File: config.mk
export PLATFORM = asap7
export DESIGN_NAME = pipo_pipeline
export DESIGN_NICKNAME = d
export VERILOG_FILES = /design/src/rtl/blowfish_pkg.sv /design/src/rtl/pipo_pipeline_stage.sv /design/src/rtl/pipo_pipeline.sv
export SDC_FILE = /design/constraint.sdc
export NUM_CORES = 1
export LEC_CHECK = 0
export BUFFER_PORTS_ARGS = -buffer_cell BUFx2_ASAP7_75t_R
export CORE_ASPECT_RATIO = 0.8
export CORE_MARGIN = 1.2
export CORE_UTILIZATION = 35
export CORNER = BC
export CTS_CLUSTER_SIZE = 40
export DETAILED_ROUTE_END_ITERATION = 7
export SYNTH_ARGS = -nofsm -noshare
export SYNTH_HDL_FRONTEND = slang
export SYNTH_SLANG_ARGS = --single-unit
File: constraint.sdc
# times in ps, capacitances in fF
create_clock -name clk -period 141 [get_ports clk]
set_input_delay 7.05 -clock clk [delete_from_list [all_inputs] [get_ports clk]]
set_output_delay 7.05 -clock clk [all_outputs]
set_load 1 [all_outputs]
File: src/rtl/blowfish_pkg.sv
// Shared constants for the pipeline slice: default data width and the
// helper that sizes the occupancy counter for a given stage count.
package blowfish_pkg;

   localparam int BF_HALF_W = 32;

   // Bits needed to count 0..depth occupied stages inclusive.
   function automatic int cnt_w(input int depth);
      return (depth < 1) ? 1 : $clog2(depth + 1);
   endfunction

endpackage

File: src/rtl/pipo_pipeline_stage.sv
// One data+valid register slice. It takes the upstream word when load is set,
// and a clear drops the valid bit while keeping the data.
module pipo_stage #(
   parameter int WIDTH = 32
) (
   input  logic             clk,
   input  logic             rst,
   input  logic             load,
   input  logic             clear,
   input  logic [WIDTH-1:0] d_in,
   input  logic             v_in,
   output logic [WIDTH-1:0] data,
   output logic             valid,
   output logic             valid_next
);

   logic [WIDTH-1:0] data_q, data_d;
   logic             valid_q, valid_d;

   // A bubble moves down the pipe as a cleared valid bit and leaves the data alone.
   always_comb begin
      data_d  = data_q;
      valid_d = valid_q;
      if (clear) begin
         valid_d = 1'b0;
      end else if (load) begin
         valid_d = v_in;
         if (v_in) begin
            data_d = d_in;
         end
      end
   end

   always_ff @(posedge clk or negedge rst) begin
      if (!rst) begin
         data_q  <= '0;
         valid_q <= 1'b0;
      end else begin
         data_q  <= data_d;
         valid_q <= valid_d;
      end
   end

   assign data       = data_q;
   assign valid      = valid_q;
   assign valid_next = valid_d;

endmodule

File: src/rtl/pipo_pipeline.sv
// Valid/ready register pipeline. Bubbles collapse through a combinational ready chain.
// The optional synchronous flush port is enabled with `define PIPO_PIPE_FLUSH_EN.
module pipo_pipeline
   import blowfish_pkg::*;
#(
   parameter int WIDTH = BF_HALF_W,
   parameter int DEPTH = 2
) (
   input  logic                      clk,
   input  logic                      rst,
   input  logic [WIDTH-1:0]          in_data,
   input  logic                      in_valid,
   output logic                      in_ready,
   output logic [WIDTH-1:0]          out_data,
   output logic                      out_valid,
   input  logic                      out_ready,
   output logic [cnt_w(DEPTH)-1:0]   fill_count
`ifdef PIPO_PIPE_FLUSH_EN
   ,
   input  logic                      flush
`endif
);

   localparam int CW = cnt_w(DEPTH);

   logic                        flush_i;
   logic [DEPTH:0]              ready;
   logic [DEPTH-1:0]            valid;
   logic [DEPTH-1:0]            valid_nxt;
   logic [DEPTH-1:0]            src_valid;
   logic [DEPTH-1:0][WIDTH-1:0] data;
   logic [DEPTH-1:0][WIDTH-1:0] src_data;
   logic [CW-1:0]               fill_count_q, fill_count_d;

`ifdef PIPO_PIPE_FLUSH_EN
   assign flush_i = flush;
`else
   assign flush_i = 1'b0;
`endif

   // A stage can take a word if it is empty or if its own word moves on this cycle.
   always_comb begin
      ready        = '0;
      ready[DEPTH] = out_ready;
      for (int k = DEPTH - 1; k >= 0; k--) begin
         ready[k] = !valid[k] || ready[k+1];
      end
   end

   always_comb begin
      src_data     = '0;
      src_valid    = '0;
      src_data[0]  = in_data;
      src_valid[0] = in_valid;
      for (int k = 1; k < DEPTH; k++) begin
         src_data[k]  = data[k-1];
         src_valid[k] = valid[k-1];
      end
   end

   for (genvar k = 0; k < DEPTH; k++) begin : g_stage
      pipo_stage #(.WIDTH(WIDTH)) u_stage (
         .clk        (clk),
         .rst        (rst),
         .load       (ready[k]),
         .clear      (flush_i),
         .d_in       (src_data[k]),
         .v_in       (src_valid[k]),
         .data       (data[k]),
         .valid      (valid[k]),
         .valid_next (valid_nxt[k])
      );
   end

   // The count tracks the next valid vector so it registers together with the stages.
   always_comb begin
      fill_count_d = '0;
      for (int k = 0; k < DEPTH; k++) begin
         fill_count_d = fill_count_d + CW'(valid_nxt[k]);
      end
   end

   always_ff @(posedge clk or negedge rst) begin
      if (!rst) begin
         fill_count_q <= '0;
      end else begin
         fill_count_q <= fill_count_d;
      end
   end

   assign in_ready   = ready[0] && rst && !flush_i;
   assign out_valid  = valid[DEPTH-1] && !flush_i;
   assign out_data   = data[DEPTH-1];
   assign fill_count = fill_count_q;

endmodule
File: asap7_excerpts/config.mk
# Some lines of asap7/config.mk
# A value set with ?= is a default, which the design's own settings replace.
export DONT_USE_CELLS          = *x1p*_ASAP7* *xp*_ASAP7*
export DONT_USE_CELLS          += SDF* ICG*
export IO_PLACER_H             ?= M4
export IO_PLACER_V             ?= M5
export PLACE_DENSITY ?= 0.60
export MIN_ROUTING_LAYER       ?= M2
export MIN_CLK_ROUTING_LAYER   ?= M4
export MAX_ROUTING_LAYER       ?= M7
File: asap7_excerpts/tech.lef
# Some lines of asap7/lef/asap7_tech_1x_201209.lef
LAYER M2
  TYPE ROUTING ;
  DIRECTION HORIZONTAL ;
  WIDTH 0.018 ;
  PITCH 0.045 0.036 ;
END M2
LAYER M3
  TYPE ROUTING ;
  DIRECTION VERTICAL ;
  PITCH 0.036 ;
  WIDTH 0.018 ;
END M3
LAYER M4
  TYPE ROUTING ;
  DIRECTION HORIZONTAL ;
  PITCH 0.048 ;
  WIDTH 0.024 ;
END M4
LAYER M5
  TYPE ROUTING ;
  DIRECTION VERTICAL ;
  PITCH 0.048 ;
  WIDTH 0.024 ;
END M5
LAYER M6
  TYPE ROUTING ;
  DIRECTION HORIZONTAL ;
  PITCH 0.064 ;
  WIDTH 0.032 ;
END M6
LAYER M7
  TYPE ROUTING ;
  DIRECTION VERTICAL ;
  PITCH 0.064 ;
  WIDTH 0.032 ;
  TYPE ROUTING ;
  DIRECTION VERTICAL ;
END M7
# Some lines of asap7/lef/asap7sc7p5t_28_R_1x_220121a.lef
SITE asap7sc7p5t
  CLASS CORE ;
  SIZE 0.054 BY 0.270 ;
END asap7sc7p5t
File: asap7_excerpts/setRC.tcl
# Some lines of asap7/setRC.tcl
# kohm/um and fF/um, for estimates until the routed wires are extracted.
set_layer_rc -layer M2 -resistance 4.62311E-02 -capacitance 1.84542E-01
set_layer_rc -layer M3 -resistance 3.63251E-02 -capacitance 1.53955E-01
set_layer_rc -layer M4 -resistance 2.03083E-02 -capacitance 1.89434E-01
set_layer_rc -layer M5 -resistance 1.93005E-02 -capacitance 1.71593E-01
set_layer_rc -layer M6 -resistance 1.18619E-02 -capacitance 1.76146E-01
set_layer_rc -layer M7 -resistance 1.25311E-02 -capacitance 1.47030E-01
set_wire_rc -signal -resistance 3.23151E-02 -capacitance 1.73323E-01
set_wire_rc -clock -resistance 5.13971E-02 -capacitance 1.44549E-01
File: asap7_excerpts/cells.lib
/* Excerpt of the cell library that the flow read, with its values unchanged. It holds, for a
   selection of cell families, the type with the most instances after synthesis of the first run. It
   also covers part of the worst setup path after synthesis of the first run. Delay tables are given
   for some arcs of that path. The other tables are samples, cut to their first index points. All
   files have the units and conditions of the first. Other cells, attributes and tables are omitted.
   */
/* asap7/lib/NLDM/asap7sc7p5t_INVBUF_RVT_FF_nldm_220122.lib.gz */
library (asap7sc7p5t_INVBUF_RVT_FF_nldm_211120) {
  delay_model : table_lookup;
  capacitive_load_unit (1,ff);
  leakage_power_unit : "1pW";
  time_unit : "1ps";
  voltage_unit : "1V";
  input_threshold_pct_fall : 50;
  input_threshold_pct_rise : 50;
  nom_temperature : 0;
  nom_voltage : 0.77;
  output_threshold_pct_fall : 50;
  output_threshold_pct_rise : 50;
  slew_lower_threshold_pct_fall : 10;
  slew_lower_threshold_pct_rise : 10;
  slew_upper_threshold_pct_fall : 90;
  slew_upper_threshold_pct_rise : 90;
  operating_conditions (PVT_0P77V_0C) {
    process : 1;
    temperature : 0;
    voltage : 0.77;
  }
  lu_table_template (delay_template_7x7_x1) {
    variable_1 : input_net_transition;
    variable_2 : total_output_net_capacitance;
  }
  cell (BUFx12f_ASAP7_75t_R) {
    area : 0.26244;
    pin (Y) {
      direction : output;
      function : "A";
      timing () {
        related_pin : "A";
        timing_sense : positive_unate;
        timing_type : combinational;
        cell_fall (delay_template_7x7_x1) {
          index_1 ("5, 10, 20, 40, 80, 160, 320");
          index_2 ("5.76, 11.52, 23.04, 46.08, 92.16, 184.32, 368.64");
          values ( \
            "12.252, 13.9989, 16.9135, 22.1278, 31.9075, 51.2091, 89.6831", \
            "13.8548, 15.603, 18.5397, 23.7199, 33.5404, 52.8436, 91.3182", \
            "16.8647, 18.6264, 21.5805, 26.7748, 36.5894, 55.8234, 94.3049", \
            "21.2243, 23.0763, 26.1282, 31.413, 41.3017, 60.529, 99.0054", \
            "27.3667, 29.3252, 32.5475, 37.9913, 47.9343, 67.343, 105.668", \
            "35.987, 38.1467, 41.6004, 47.2449, 57.2506, 76.5994, 115.15", \
            "48.4865, 50.9096, 54.6943, 60.816, 71.0482, 90.4158, 128.824" \
          );
        }
      }
    }
    pin (A) {
      direction : input;
      capacitance : 2.60175;
    }
  }
  cell (BUFx2_ASAP7_75t_R) {
    area : 0.0729;
    leakage_power () {
      value : 86.9786;
    }
    pin (Y) {
      direction : output;
      function : "A";
    }
    pin (A) {
      direction : input;
      capacitance : 0.577042;
    }
  }
  cell (INVx1_ASAP7_75t_R) {
    area : 0.04374;
    leakage_power () {
      value : 32.6162;
    }
    pin (Y) {
      direction : output;
      function : "!A";
    }
    pin (A) {
      direction : input;
      capacitance : 0.683716;
    }
  }
}
/* asap7/lib/NLDM/asap7sc7p5t_OA_RVT_FF_nldm_211120.lib.gz */
library (asap7sc7p5t_OA_RVT_FF_nldm_211120) {
  lu_table_template (delay_template_7x7_x1) {
    variable_1 : input_net_transition;
    variable_2 : total_output_net_capacitance;
  }
  cell (OA31x2_ASAP7_75t_R) {
    area : 0.2187;
    pin (Y) {
      direction : output;
      function : "(A1 * B1) + (A2 * B1) + (A3 * B1)";
      timing () {
        related_pin : "A2";
        timing_sense : positive_unate;
        timing_type : combinational;
        cell_fall (delay_template_7x7_x1) {
          index_1 ("5, 10, 20, 40, 80, 160, 320");
          index_2 ("1.44, 2.88, 5.76, 11.52, 23.04, 46.08, 92.16");
          values ( \
            "16.9133, 19.444, 23.619, 30.912, 44.5611, 71.363, 124.811", \
            "18.0389, 20.5606, 24.7433, 32.0364, 45.698, 72.4993, 125.951", \
            "20.169, 22.7025, 26.8755, 34.1278, 47.7733, 74.5721, 128.016", \
            "23.3305, 25.9597, 30.285, 37.6768, 51.4111, 78.2334, 131.679", \
            "27.9341, 30.7251, 35.1035, 42.5763, 56.5004, 83.4351, 136.868", \
            "33.9948, 36.9743, 41.6857, 49.3493, 63.28, 90.241, 143.878", \
            "41.6409, 45.0801, 50.1048, 58.4495, 72.5127, 99.4901, 153.109" \
          );
        }
      }
    }
    pin (A1) {
      direction : input;
      capacitance : 0.976859;
    }
    pin (A2) {
      direction : input;
      capacitance : 0.981166;
    }
    pin (A3) {
      direction : input;
      capacitance : 1.15869;
    }
    pin (B1) {
      direction : input;
      capacitance : 0.556164;
    }
  }
}
/* asap7/lib/NLDM/asap7sc7p5t_SEQ_RVT_FF_nldm_220123.lib */
library (asap7sc7p5t_SEQ_RVT_FF_nldm_220123) {
  lu_table_template (delay_template_7x7) {
    variable_1 : input_net_transition;
    variable_2 : total_output_net_capacitance;
  }
  power_lut_template (passive_power_template_7x1) {
    variable_1 : input_transition_time;
  }
  cell (DFFASRHQNx1_ASAP7_75t_R) {
    area : 0.37908;
    leakage_power () {
      value : 190.671;
    }
    pin (QN) {
      direction : output;
      function : "IQN";
      timing () {
        related_pin : "CLK";
        timing_sense : non_unate;
        timing_type : rising_edge;
        cell_fall (delay_template_7x7) {
          index_1 ("5, 10, 20, 40, 80, 160, 320");
          index_2 ("0.72, 1.44, 2.88, 5.76, 11.52, 23.04, 46.08");
          values ( \
            "36.5224, 40.4407, 46.7566, 56.3899, 71.9257, 99.6584, 153.253", \
            "38.0546, 41.9779, 48.2945, 57.9249, 73.4601, 101.169, 154.744", \
            "40.8568, 44.7739, 51.0991, 60.73, 76.2625, 103.966, 157.508", \
            "45.0069, 48.9207, 55.2367, 64.8754, 80.4174, 108.155, 161.747", \
            "50.5199, 54.4289, 60.7485, 70.3828, 85.9414, 113.695, 167.257", \
            "57.7569, 61.6462, 67.9493, 77.5765, 93.1119, 120.851, 174.49", \
            "66.8251, 70.6945, 76.9778, 86.5942, 102.135, 129.85, 183.41" \
          );
        }
      }
    }
    pin (CLK) {
      direction : input;
      capacitance : 0.503152;
      internal_power () {
        when : "(!D * !RESETN * !SETN * !QN)";
        rise_power (passive_power_template_7x1) {
          index_1 ("5, 10");
          values ( \
            "0.3345, 0.32966" \
          );
        }
      }
    }
    pin (D) {
      direction : input;
      capacitance : 0.623429;
    }
    pin (RESETN) {
      direction : input;
      capacitance : 0.802909;
    }
    pin (SETN) {
      direction : input;
      capacitance : 1.16446;
    }
    ff (IQN,IQNN) {
      clear : "!SETN";
      clocked_on : "CLK";
      next_state : "!D";
      preset : "!RESETN";
    }
  }
}
---- Use of the excerpt's cells after synthesis of the first run ----
instances and area
  cell              number  total area (sq um)
  DFFASRHQNx1       68      25.777
  BUFx2             38      2.770
  INVx1             38      1.662
  BUFx12f           4       1.050
  OA31x2            1       0.219
  other types (15)  146     14.726
  total             295     46.204

---- Slew, load and delay along the worst setup path after synthesis of the first run ----
No wires, ideal clock.
start of the path
  path type ............................... register to register
  launch clock arrival .................... 0.0 ps
arcs
  cell         timing arc  transitions   input transition (ps)  load capacitance (fF)  cell delay (ps)
  DFFASRHQNx1  CLK -> QN   rise -> fall  0.0                    1.33                   38.3
  BUFx6f       A -> Y      fall -> fall  18.3                   6.90                   18.1
  OA31x2       A2 -> Y     fall -> fall  9.5                    2.60                   20.0
  BUFx12f      A -> Y      fall -> fall  12.6                   14.28                  17.1
  BUFx12f      A -> Y      fall -> fall  10.8                   10.06                  15.4
  NAND2x1      B -> Y      fall -> rise  8.7                    0.64                   7.1
  OA21x2       B -> Y      rise -> rise  9.0                    0.62                   15.5
at the end point
  data arrival time ....................... 131.5 ps
  data required time ...................... 126.4 ps
  setup slack ............................. -5.2 ps

==> results of run 1 <==
## worst reg2reg max path, stage by stage, from the launching register on
cell and delay, ps:
DFFASRHQNx1 44, BUFx3 20, OA31x2 26, BUFx6f 20, BUFx12f 16, NOR2x2 8, AO21x2 12
## layout make-up
type                    count  share of cell area, %
tie cells                  68                  4.362
well taps                  74                  3.164
clock buffers              15                  2.758
repair buffers            211                  26.34
flip-flops and latches     68                  37.80
multi-input cells         140                  23.07
inverters                  38                  2.502
## power by group through the flow
stage,Clock [W],Combinational (W),Sequential (W)
global placement,0,0.000511,0.000894
floorplan,0,0.000441,0.000879
detailed placement,0,0.000516,0.000893
CTS,0.000576,0.000634,0.000881
global route,0.000597,0.000690,0.000894
finish,0.000568,0.000655,0.000886
## sequential cells by signal, indices dropped and copies added (netlist names)
register,count
g_stage.u_stage.valid,2
fill_count,2
g_stage.u_stage.data,64
## synth_stat cells
| master | instances |
|---|---|
| XOR2x2 | 1 |
| OA21x2 | 34 |
| MAJx2 | 1 |
| AOI21x1 | 31 |
| OR3x1 | 2 |
| BUFx3 | 6 |
| NOR2x1 | 32 |
| NAND2x1 | 2 |
| BUFx12f | 4 |
| AND2x2 | 1 |
| INVx1 | 38 |
| AO21x2 | 27 |
| DFFASRHQNx1 | 68 |
| OAI21x1 | 1 |
| TIEHIx1 | 1 |
| OA31x2 | 1 |
| BUFx6f | 1 |
| OR2x2 | 1 |
| AO21x1 | 5 |
| BUFx2 | 38 |
## kinds of logic after synthesis
group | Yosys count | share of synthesized area (%)
xor gates and xnor gates | 1 | 0.3471
other | 1 | 0.09467
AOI/OAI and AO/OA | 99 | 22.97
adders and majority gates | 1 | 0.2840
buffers and inverters | 87 | 13.32
and+or+nand+nor | 38 | 7.195
DFF | 68 | 55.79
## metal layers
layer / vias up / routed length (um) / global-route usage (%)
M1: 1319 / - / -
M2: 1813 / 388 / 14.62
M3: 185 / 475 / 12.61
M4: 41 / 90 / 2.758
M5: 0 / 34 / 1.862
M6: 0 / 0 / 0
M7: - / 0 / 0
## how the worst min path moves through the flow
stage | cells after the start | start | slack [ps] | to
after CTS | 4 | in_data[17] | 0.2 | g_stage[0].u_stage.data[17]$_DFFE_PN0P_
after global placement | 2 | in_data[3] | 22 | g_stage[0].u_stage.data[3]$_DFFE_PN0P_
after detailed placement | 2 | in_data[2] | 22 | g_stage[0].u_stage.data[2]$_DFFE_PN0P_
after global routing | 4 | rst | 0.5 | g_stage[0].u_stage.data[6]$_DFFE_PN0P_
after floorplan | 0 | rst | -10 | fill_count[0]$_DFF_PN0_
final | 4 | rst | 2 | g_stage[1].u_stage.data[6]$_DFFE_PN0P_
## stage by stage
step	area (sq um)	TNS (ps)	hold WS [ps]
floorplan	49.24	-97.70	-9.854
global placement	54.05	-3.375	21.84
detailed placement	54.05	-25.45	22.25
CTS	66.57	-693.4	0.2118
global route	68.19	-1078	0.5199
finish	68.19	-824.1	1.536
## repair_timing
item | in CTS | in global routing
gates resized for setup | 36 | 26
setup endpoints to repair | 56 | 68
setup buffers | 10 | 3
gates cloned | 9 | 3
hold endpoints to repair | 103 | 1
hold buffers | 100 | 1
pin swaps | 15 | 5
==> results_dict.tcl, run 1 <==
set metrics [dict create \
    status "finished, violations left" \
    violations "negative setup slack" \
    mostFrequentLayoutCells "BUFx2, DFFASRHQNx1, TIEHIx1" \
    vias_per_cell 5.469 \
    grt_max_degree 69 \
    grtUsageTotal_pct 6.481 \
    crit_buf_inv 2 \
    max_stage_delay_ps 44 \
    diodes 0 \
    cp.depth 4 \
    area_growth_pct 47.59 \
    coreArea_sq_um 127.9 \
    fmax_mhz 6241 \
    synth_area_per_cell_sq_um 0.1566 \
    die_h_um 12.68 \
    hpwlAfterDp_um 612.4 \
    timing.final.crit_period_ps 160.2 \
    multi_input_area_sq_um 15.73 \
    dr.pass1.iters 2 \
    fin_ws_ps -19.24 \
    timing.rr.end "g_stage[0].u_stage.data[5]$_DFFE_PN0P_" \
    p_sw_share_pct 29.38 \
    pwr-share-comb_pct 31.1 \
    core.rowCount 37 \
    synth_area_leaders "DFFASRHQNx1, AOI21x1, OA21x2" \
    setup_violations 68 \
    grt_pass1_wl_um 1621 \
    die_w_um 15.25 \
    drive_gt1_share_pct 58.52 \
    seqCellArea_sq_um 25.78 \
    dp_slack_ps -2.922 \
    yosysSeqAreaShare_pct 55.79 \
    start_util_pct 36.14 \
    cp.required_ps 134 \
    yosysWarnings 1 \
    rsz0062_at_grt "true" \
    drtIter0Drc 43 \
    syn_area_sq_um 46.20 \
    num-fill-cells 665 \
    vdd_ir_drop_max_mv 6.991 \
    rr_startpoint "g_stage[0].u_stage.valid$_DFF_PN0_" \
    switching_power_w 0.0006197 \
    finalClockSkew_ps 2.484 \
    grt_pass1_vias 3377 \
    setup.worst_path.start "g_stage[1].u_stage.valid$_DFF_PN0_" \
    htree_levels 3 \
    cp.arrival_ps 153 \
    p_per_area_mw_per_mm2 30930 \
    io_pins 72 \
    leakage_nw 32.35 \
    cts_tree "built" \
    cp_top_family "flip-flops" \
    intPower_w 0.001490 \
    clk_latency_ps 46 \
    drv_cap 0 \
    synth_top_area_cell "DFFASRHQNx1" \
    numCtsBuffers 9 \
    clkPwrFrac_pct 26.9 \
    drc 0 \
    stdcell_count 614 \
    vias 3358 \
    crit_end "in_ready" \
    ys_seq_elements 68 \
    critPathKind "reg2out" \
    synth.distinct_cells 20 \
    final_common_cell "BUFx2" \
    finish.utilization_pct 53.34 \
    grt_overflow 0 \
    worst_path_max_delay_cell "DFFASRHQNx1" \
    drt.antenna.violating_nets 0 \
    rrSetupSlack_ps -18 \
    netlist.area_leader.share_pct 55.79 \
    endpoint_kind "output pin" \
    clock-sinks 68 \
    path_cells "OR2x2 > BUFx6f > OA21x2 > BUFx3" \
    relSlewSlack_pct 69.85 \
    dieArea_sq_um 193.2 \
    reg2regPathDepth 6 \
    wire_per_inst_um 1.609 \
    critPathLaunchType "flip-flop" \
    hold_viol_final 0 \
    wl_um 988 \
    nets 572 \
    globalplace.congestion 0.5371 \
    syn_inst 295 \
    io_buffers 71 \
    path_max_fanout 2 \
    clockRootBuffer "BUFx4" \
    dp_cells 475 \
    seqPwrFrac_pct 42.0 \
    power_w 0.002109 \
    worst_pin_slew_ps 96.47 \
    clockBufferDepth 2 \
    finalMaxSlewViolations 0 \
    finalCritPeriodShare_pct 113.6 \
    clkTransAtPathRegs_ps 16 \
    hp-class "in2async" \
]
No activity file was read; power rests on OpenSTA's default activity.
==> run 2, diff against run 1 <==
--- a/config.mk
+++ b/config.mk
@@ -12,6 +12,7 @@
 export CORNER = BC
 export CTS_CLUSTER_SIZE = 40
 export DETAILED_ROUTE_END_ITERATION = 7
+export SETUP_SLACK_MARGIN = 15.0
 export SYNTH_ARGS = -nofsm -noshare
 export SYNTH_HDL_FRONTEND = slang
 export SYNTH_SLANG_ARGS = --single-unit
==> results_dict.tcl, run 2 (synthesis results as in run 1) <==
set metrics [dict create \
    status "finished, violations left" \
    violations "negative setup slack" \
    fin_ws_ps -24.20 \
    mostFrequentLayoutCells "BUFx2, DFFASRHQNx1, TIEHIx1" \
    largest_register_ffs 64 \
    leakage_nw 33.19 \
    setup_violations 69 \
    vias 3312 \
    finalCritPeriodShare_pct 117.2 \
    reg2regPathDepth 6 \
    vdd_ir_drop_max_mv 9.631 \
    clkTransAtPathRegs_ps 15 \
    grt_pass1_wl_um 1602 \
    die_h_um 12.68 \
    endpoint_kind "flip-flop" \
    wl_um 982 \
    worst_pin_slew_ps 82.32 \
    drc 0 \
    drtIter0Drc 53 \
    holdWs_ps 2.151 \
    hpwlAfterDp_um 606.6 \
    grt_max_degree 35 \
    io_pins 72 \
    relSlewSlack_pct 74.27 \
    rsz0062_at_grt "true" \
    grt_overflow 0 \
    num-fill-cells 676 \
    rrSetupSlack_ps -24 \
    wire_per_inst_um 1.602 \
    io_buffers 71 \
    die_w_um 15.25 \
    drive_gt1_share_pct 59.74 \
    p_per_area_mw_per_mm2 30940 \
    htree_levels 3 \
    drt.antenna.violating_nets 0 \
    dieArea_sq_um 193.2 \
    hold_viol_final 0 \
    clock-sinks 68 \
    diodes 0 \
    timing.final.crit_period_ps 165.2 \
    power_w 0.002131 \
    cts_tree "built" \
    clk_latency_ps 46 \
    globalplace.congestion 0.5517 \
    grtUsageTotal_pct 6.522 \
    clockBufferDepth 2 \
    multi_input_area_sq_um 15.92 \
    cp.arrival_ps 197 \
    finalMaxSlewViolations 0 \
    fmax_mhz 6053 \
    grt_pass1_vias 3307 \
    nets 572 \
    start_util_pct 36.14 \
    seqCellArea_sq_um 25.78 \
    critPathLaunchType "flip-flop" \
    coreArea_sq_um 127.9 \
    numCtsBuffers 9 \
    vias_per_cell 5.403 \
    hp-class "in2async" \
    core.rowCount 37 \
    clockRootBuffer "BUFx4" \
    path_max_fanout 8 \
    area_growth_pct 49.10 \
    final_common_cell "BUFx2" \
    drv_cap 0 \
    finalClockSkew_ps 2.849 \
    critPathKind "reg2reg" \
    dr.pass1.iters 3 \
    cp.required_ps 173 \
]
==> run 2: cell types whose count changed in the layout (fill, tap and decap cells not counted) <==
cell and change:
OA31x2 -1, BUFx8 -1, BUFx4f +1, BUFx12 +1, BUFx4 +1, INVx4 +1
BUFx12f +1, INVx2 -1, NOR2x1 -7, BUFx3 +1, BUFx2 -6, BUFx6f +2
NOR2x2 +7
==> run 2: metrics by stage <==
stage | instances | cell area [sq um] | setup slack [ps] | TNS [ps] | util, %
after floorplan | 362 | 49.60 | -4.603 | -132.6 | -
after global placement | 476 | 54.02 | 0.1399 | 0 | 42.25
after detailed placement | 476 | 54.02 | -1.259 | -8.586 | 42.25
after CTS | 612 | 68.06 | -20.18 | -780.3 | 53.23
after global routing | 613 | 68.89 | -26.59 | -1269 | 53.88
final | 613 | 68.89 | -24.20 | -985.4 | 53.88
==> run 2: critical path, stage by stage, from the launching register on <==
cell and delay [ps]:
DFFASRHQNx1 45, BUFx3 19, OA31x2 24, BUFx6f 19, BUFx12f 15, NOR2x2 9, AO21x2 13
==> run 2: worst paths after layout <==
check,from,to
setup / recovery,g_stage[0].u_stage.valid$_DFF_PN0_,g_stage[0].u_stage.data[6]$_DFFE_PN0P_
hold / removal,rst,g_stage[0].u_stage.data[5]$_DFFE_PN0P_
setup reg to reg,g_stage[0].u_stage.valid$_DFF_PN0_,g_stage[0].u_stage.data[6]$_DFFE_PN0P_
hold reg to reg,g_stage[0].u_stage.data[9]$_DFFE_PN0P_,g_stage[1].u_stage.data[9]$_DFFE_PN0P_
max in group asynchronous,rst,g_stage[1].u_stage.data[18]$_DFFE_PN0P_
min in group clk,in_data[21],g_stage[0].u_stage.data[21]$_DFFE_PN0P_
==> run 2: what timing repair did <==
action / in CTS / in global routing
setup buffers: 12 / 0
hold buffers: 99 / 1
setup endpoints to repair: 69 / 73
cloned: 11 / 0
resized for setup: 72 / 16
hold endpoints to repair: 47 / 1
pin swaps: 19 / 2
==> run 2: power breakdown <==
group	internal [W]	total [W]	switching, W
Sequential	0.000784	0.000889	0.000105
Clock	0.000335	0.000571	0.000236
Combinational	0.000390	0.000671	0.000281
==> run 2: final cells by class <==
type / instances / share of cell area (%)
well taps: 74 / 3.132
tie cells: 68 / 4.317
flip-flops and latches: 68 / 37.42
multi-input cells: 139 / 23.11
inverters: 38 / 2.519
repair buffers: 212 / 26.79
clock buffers: 14 / 2.709
==> run 2: per-layer routing <==
metal  vias up  wire [um]  GRT usage [%]
M1        1315          -              -
M2        1803        386          14.11
M3         151        473          13.25
M4          43         80          2.552
M5           0         41          2.032
M6           0          0              0
M7           -          0              0
==> run 3, diff against run 2 <==
--- a/config.mk
+++ b/config.mk
@@ -8,10 +8,11 @@
 export BUFFER_PORTS_ARGS = -buffer_cell BUFx2_ASAP7_75t_R
 export CORE_ASPECT_RATIO = 0.8
 export CORE_MARGIN = 1.2
-export CORE_UTILIZATION = 35
+export CORE_UTILIZATION = 45
 export CORNER = BC
 export CTS_CLUSTER_SIZE = 40
 export DETAILED_ROUTE_END_ITERATION = 7
+export PLACE_DENSITY = 0.71
 export SETUP_SLACK_MARGIN = 15.0
 export SYNTH_ARGS = -nofsm -noshare
 export SYNTH_HDL_FRONTEND = slang
==> results_dict.tcl, run 3 (synthesis results as in run 1) <==
set metrics [dict create \
    status "finished, violations left" \
    violations "negative setup slack" \
    coreArea_sq_um 100.6 \
    relSlewSlack_pct 64.23 \
    grt_pass1_wl_um 1584 \
    reg2regPathDepth 8 \
    nets 574 \
    die_w_um 13.73 \
    p_per_area_mw_per_mm2 31050 \
    clkTransAtPathRegs_ps 16 \
    rsz0062_at_grt "true" \
    htree_levels 3 \
    clockRootBuffer "BUFx4" \
    finalClockSkew_ps 2.590 \
    wl_um 963 \
    drc 0 \
    io_pins 72 \
    grt_overflow 0 \
    path_cells "BUFx3 > OR2x2 > BUFx6f > OA21x2 > BUFx3" \
    dieArea_sq_um 157.4 \
    hold_start "in_valid" \
    die_h_um 11.46 \
    largest_register_ffs 64 \
    critPathLaunchType "flip-flop" \
    endpoint_kind "output pin" \
    path_max_fanout 2 \
    crit_buf_inv 3 \
    area_growth_pct 50.21 \
    drive_gt1_share_pct 60.52 \
    drtIter0Drc 54 \
    globalplace.congestion 0.5304 \
    max_stage_delay_ps 44 \
    cp.required_ps 134 \
    dr.pass1.iters 4 \
    drt.antenna.violating_nets 0 \
    wire_per_inst_um 1.584 \
    leakage_nw 33.87 \
    fmax_mhz 5743 \
    timing.final.crit_period_ps 174.1 \
    mostFrequentLayoutCells "BUFx2, DFFASRHQNx1, TIEHIx1" \
    num-fill-cells 500 \
    crit_top_cell "BUFx3" \
    cp.depth 5 \
    setup_violations 70 \
    clock-sinks 68 \
    io_buffers 71 \
    drv_cap 0 \
    clockBufferDepth 2 \
    finalCritPeriodShare_pct 123.5 \
    core.rowCount 33 \
    cp_top_family "flip-flops" \
    hold_viol_final 0 \
    grtUsageTotal_pct 7.727 \
    hpwlAfterDp_um 580.2 \
    setup.worst_path.start "g_stage[1].u_stage.valid$_DFF_PN0_" \
    finish.utilization_pct 69.02 \
    tns_ps -1131 \
    finalMaxSlewViolations 0 \
    grt_pass1_vias 3442 \
    dp_cells 469 \
    stdcell_count 608 \
    grt_max_degree 69 \
    cp.arrival_ps 167 \
    start_util_pct 45.95 \
    clk_latency_ps 45 \
    cts_tree "built" \
    hp-class "in2reg" \
    hold_depth 4 \
    worst_pin_slew_ps 114.5 \
    vias 3428 \
    critPathKind "reg2out" \
    fin_ws_ps -33.14 \
    diodes 0 \
    worst_path_max_delay_cell "DFFASRHQNx1" \
    seqCellArea_sq_um 25.78 \
    numCtsBuffers 9 \
    vias_per_cell 5.638 \
    multi_input_area_sq_um 16.15 \
    final_common_cell "BUFx2" \
    rr_startpoint "g_stage[1].u_stage.valid$_DFF_PN0_" \
    vdd_ir_drop_max_mv 12.67 \
]
## run 3: changes by cell type in the layout (fill, tap and decap cells not counted), moves of 2 or more
cell     previous run  this run
BUFx6f             21        19
BUFx12f             6         9
BUFx3              18        22
NOR2x2             27        31
NOR2x1              5         1
## run 3: area by class of cell
| type | count | area share [%] |
|---|---|---|
| sequential | 68 | 37.14 |
| timing repair buffer | 214 | 27.39 |
| multi-input combinational | 139 | 23.28 |
| tie | 68 | 4.286 |
| tap | 66 | 2.773 |
| clock buffer | 15 | 2.710 |
| inverter | 38 | 2.416 |
## run 3: through the flow
step | setup slack (ps) | hold WS [ps] | power (W) | area, sq um
2_1_floorplan | -4.603 | -9.854 | 0.001328 | 49.60
3_3_place_gp | -3.744 | 20.99 | 0.001404 | 54.05
3_5_place_dp | -5.733 | 21.23 | 0.001411 | 54.05
4_1_cts | -31.80 | 0.1265 | 0.002111 | 67.16
5_1_grt | -38.69 | 2.556 | 0.002224 | 69.40
6_report | -33.14 | 4.960 | 0.002155 | 69.40
## run 3: worst reg2reg max path: stages (launching register included)
cell and delay, ps:
DFFASRHQNx1 44, BUFx3 17, OR2x2 18, BUFx6f 13, BUFx3 13, BUFx6f 11
BUFx6f 11, OR3x1 23, OAI21x1 7
## run 3: what timing repair did
item / CTS / global route
resized for setup: 55 / 29
endpoints found under the setup margin: 67 / 76
gates cloned: 7 / 0
setup buffers: 11 / 6
pin swaps: 3 / 3
hold buffers: 98 / 2
endpoints found under the hold margin: 103 / 3
## run 3: final timing paths
path | endpoint | slack (ps)
worst max register to register | fill_count[0]$_DFF_PN0_ | -29
min in group asynchronous | g_stage[0].u_stage.data[13]$_DFFE_PN0P_ | 8
max in group asynchronous | g_stage[1].u_stage.data[27]$_DFFE_PN0P_ | 92
worst min register to register | g_stage[1].u_stage.data[22]$_DFFE_PN0P_ | 42
worst max-delay path | in_ready | -33
worst min-delay path | g_stage[0].u_stage.valid$_DFF_PN0_ | 5
## run 3: routing by layer
layer	up-vias	track usage (%)	routed length, um	part of all wire (%)
M1	1320	-	-	-
M7	-	0	0	0
M4	49	2.897	76	7.9
M6	0	0	0	0
M2	1886	15.39	329	34
M3	173	16.39	511	53
M5	0	3.100	45	4.7
## run 3: report_power, final
part,internal [W],total [W],switching [W]
clock network,0.000328,0.000570,0.000242
registers,0.000784,0.000895,0.000111
logic,0.000403,0.000689,0.000286
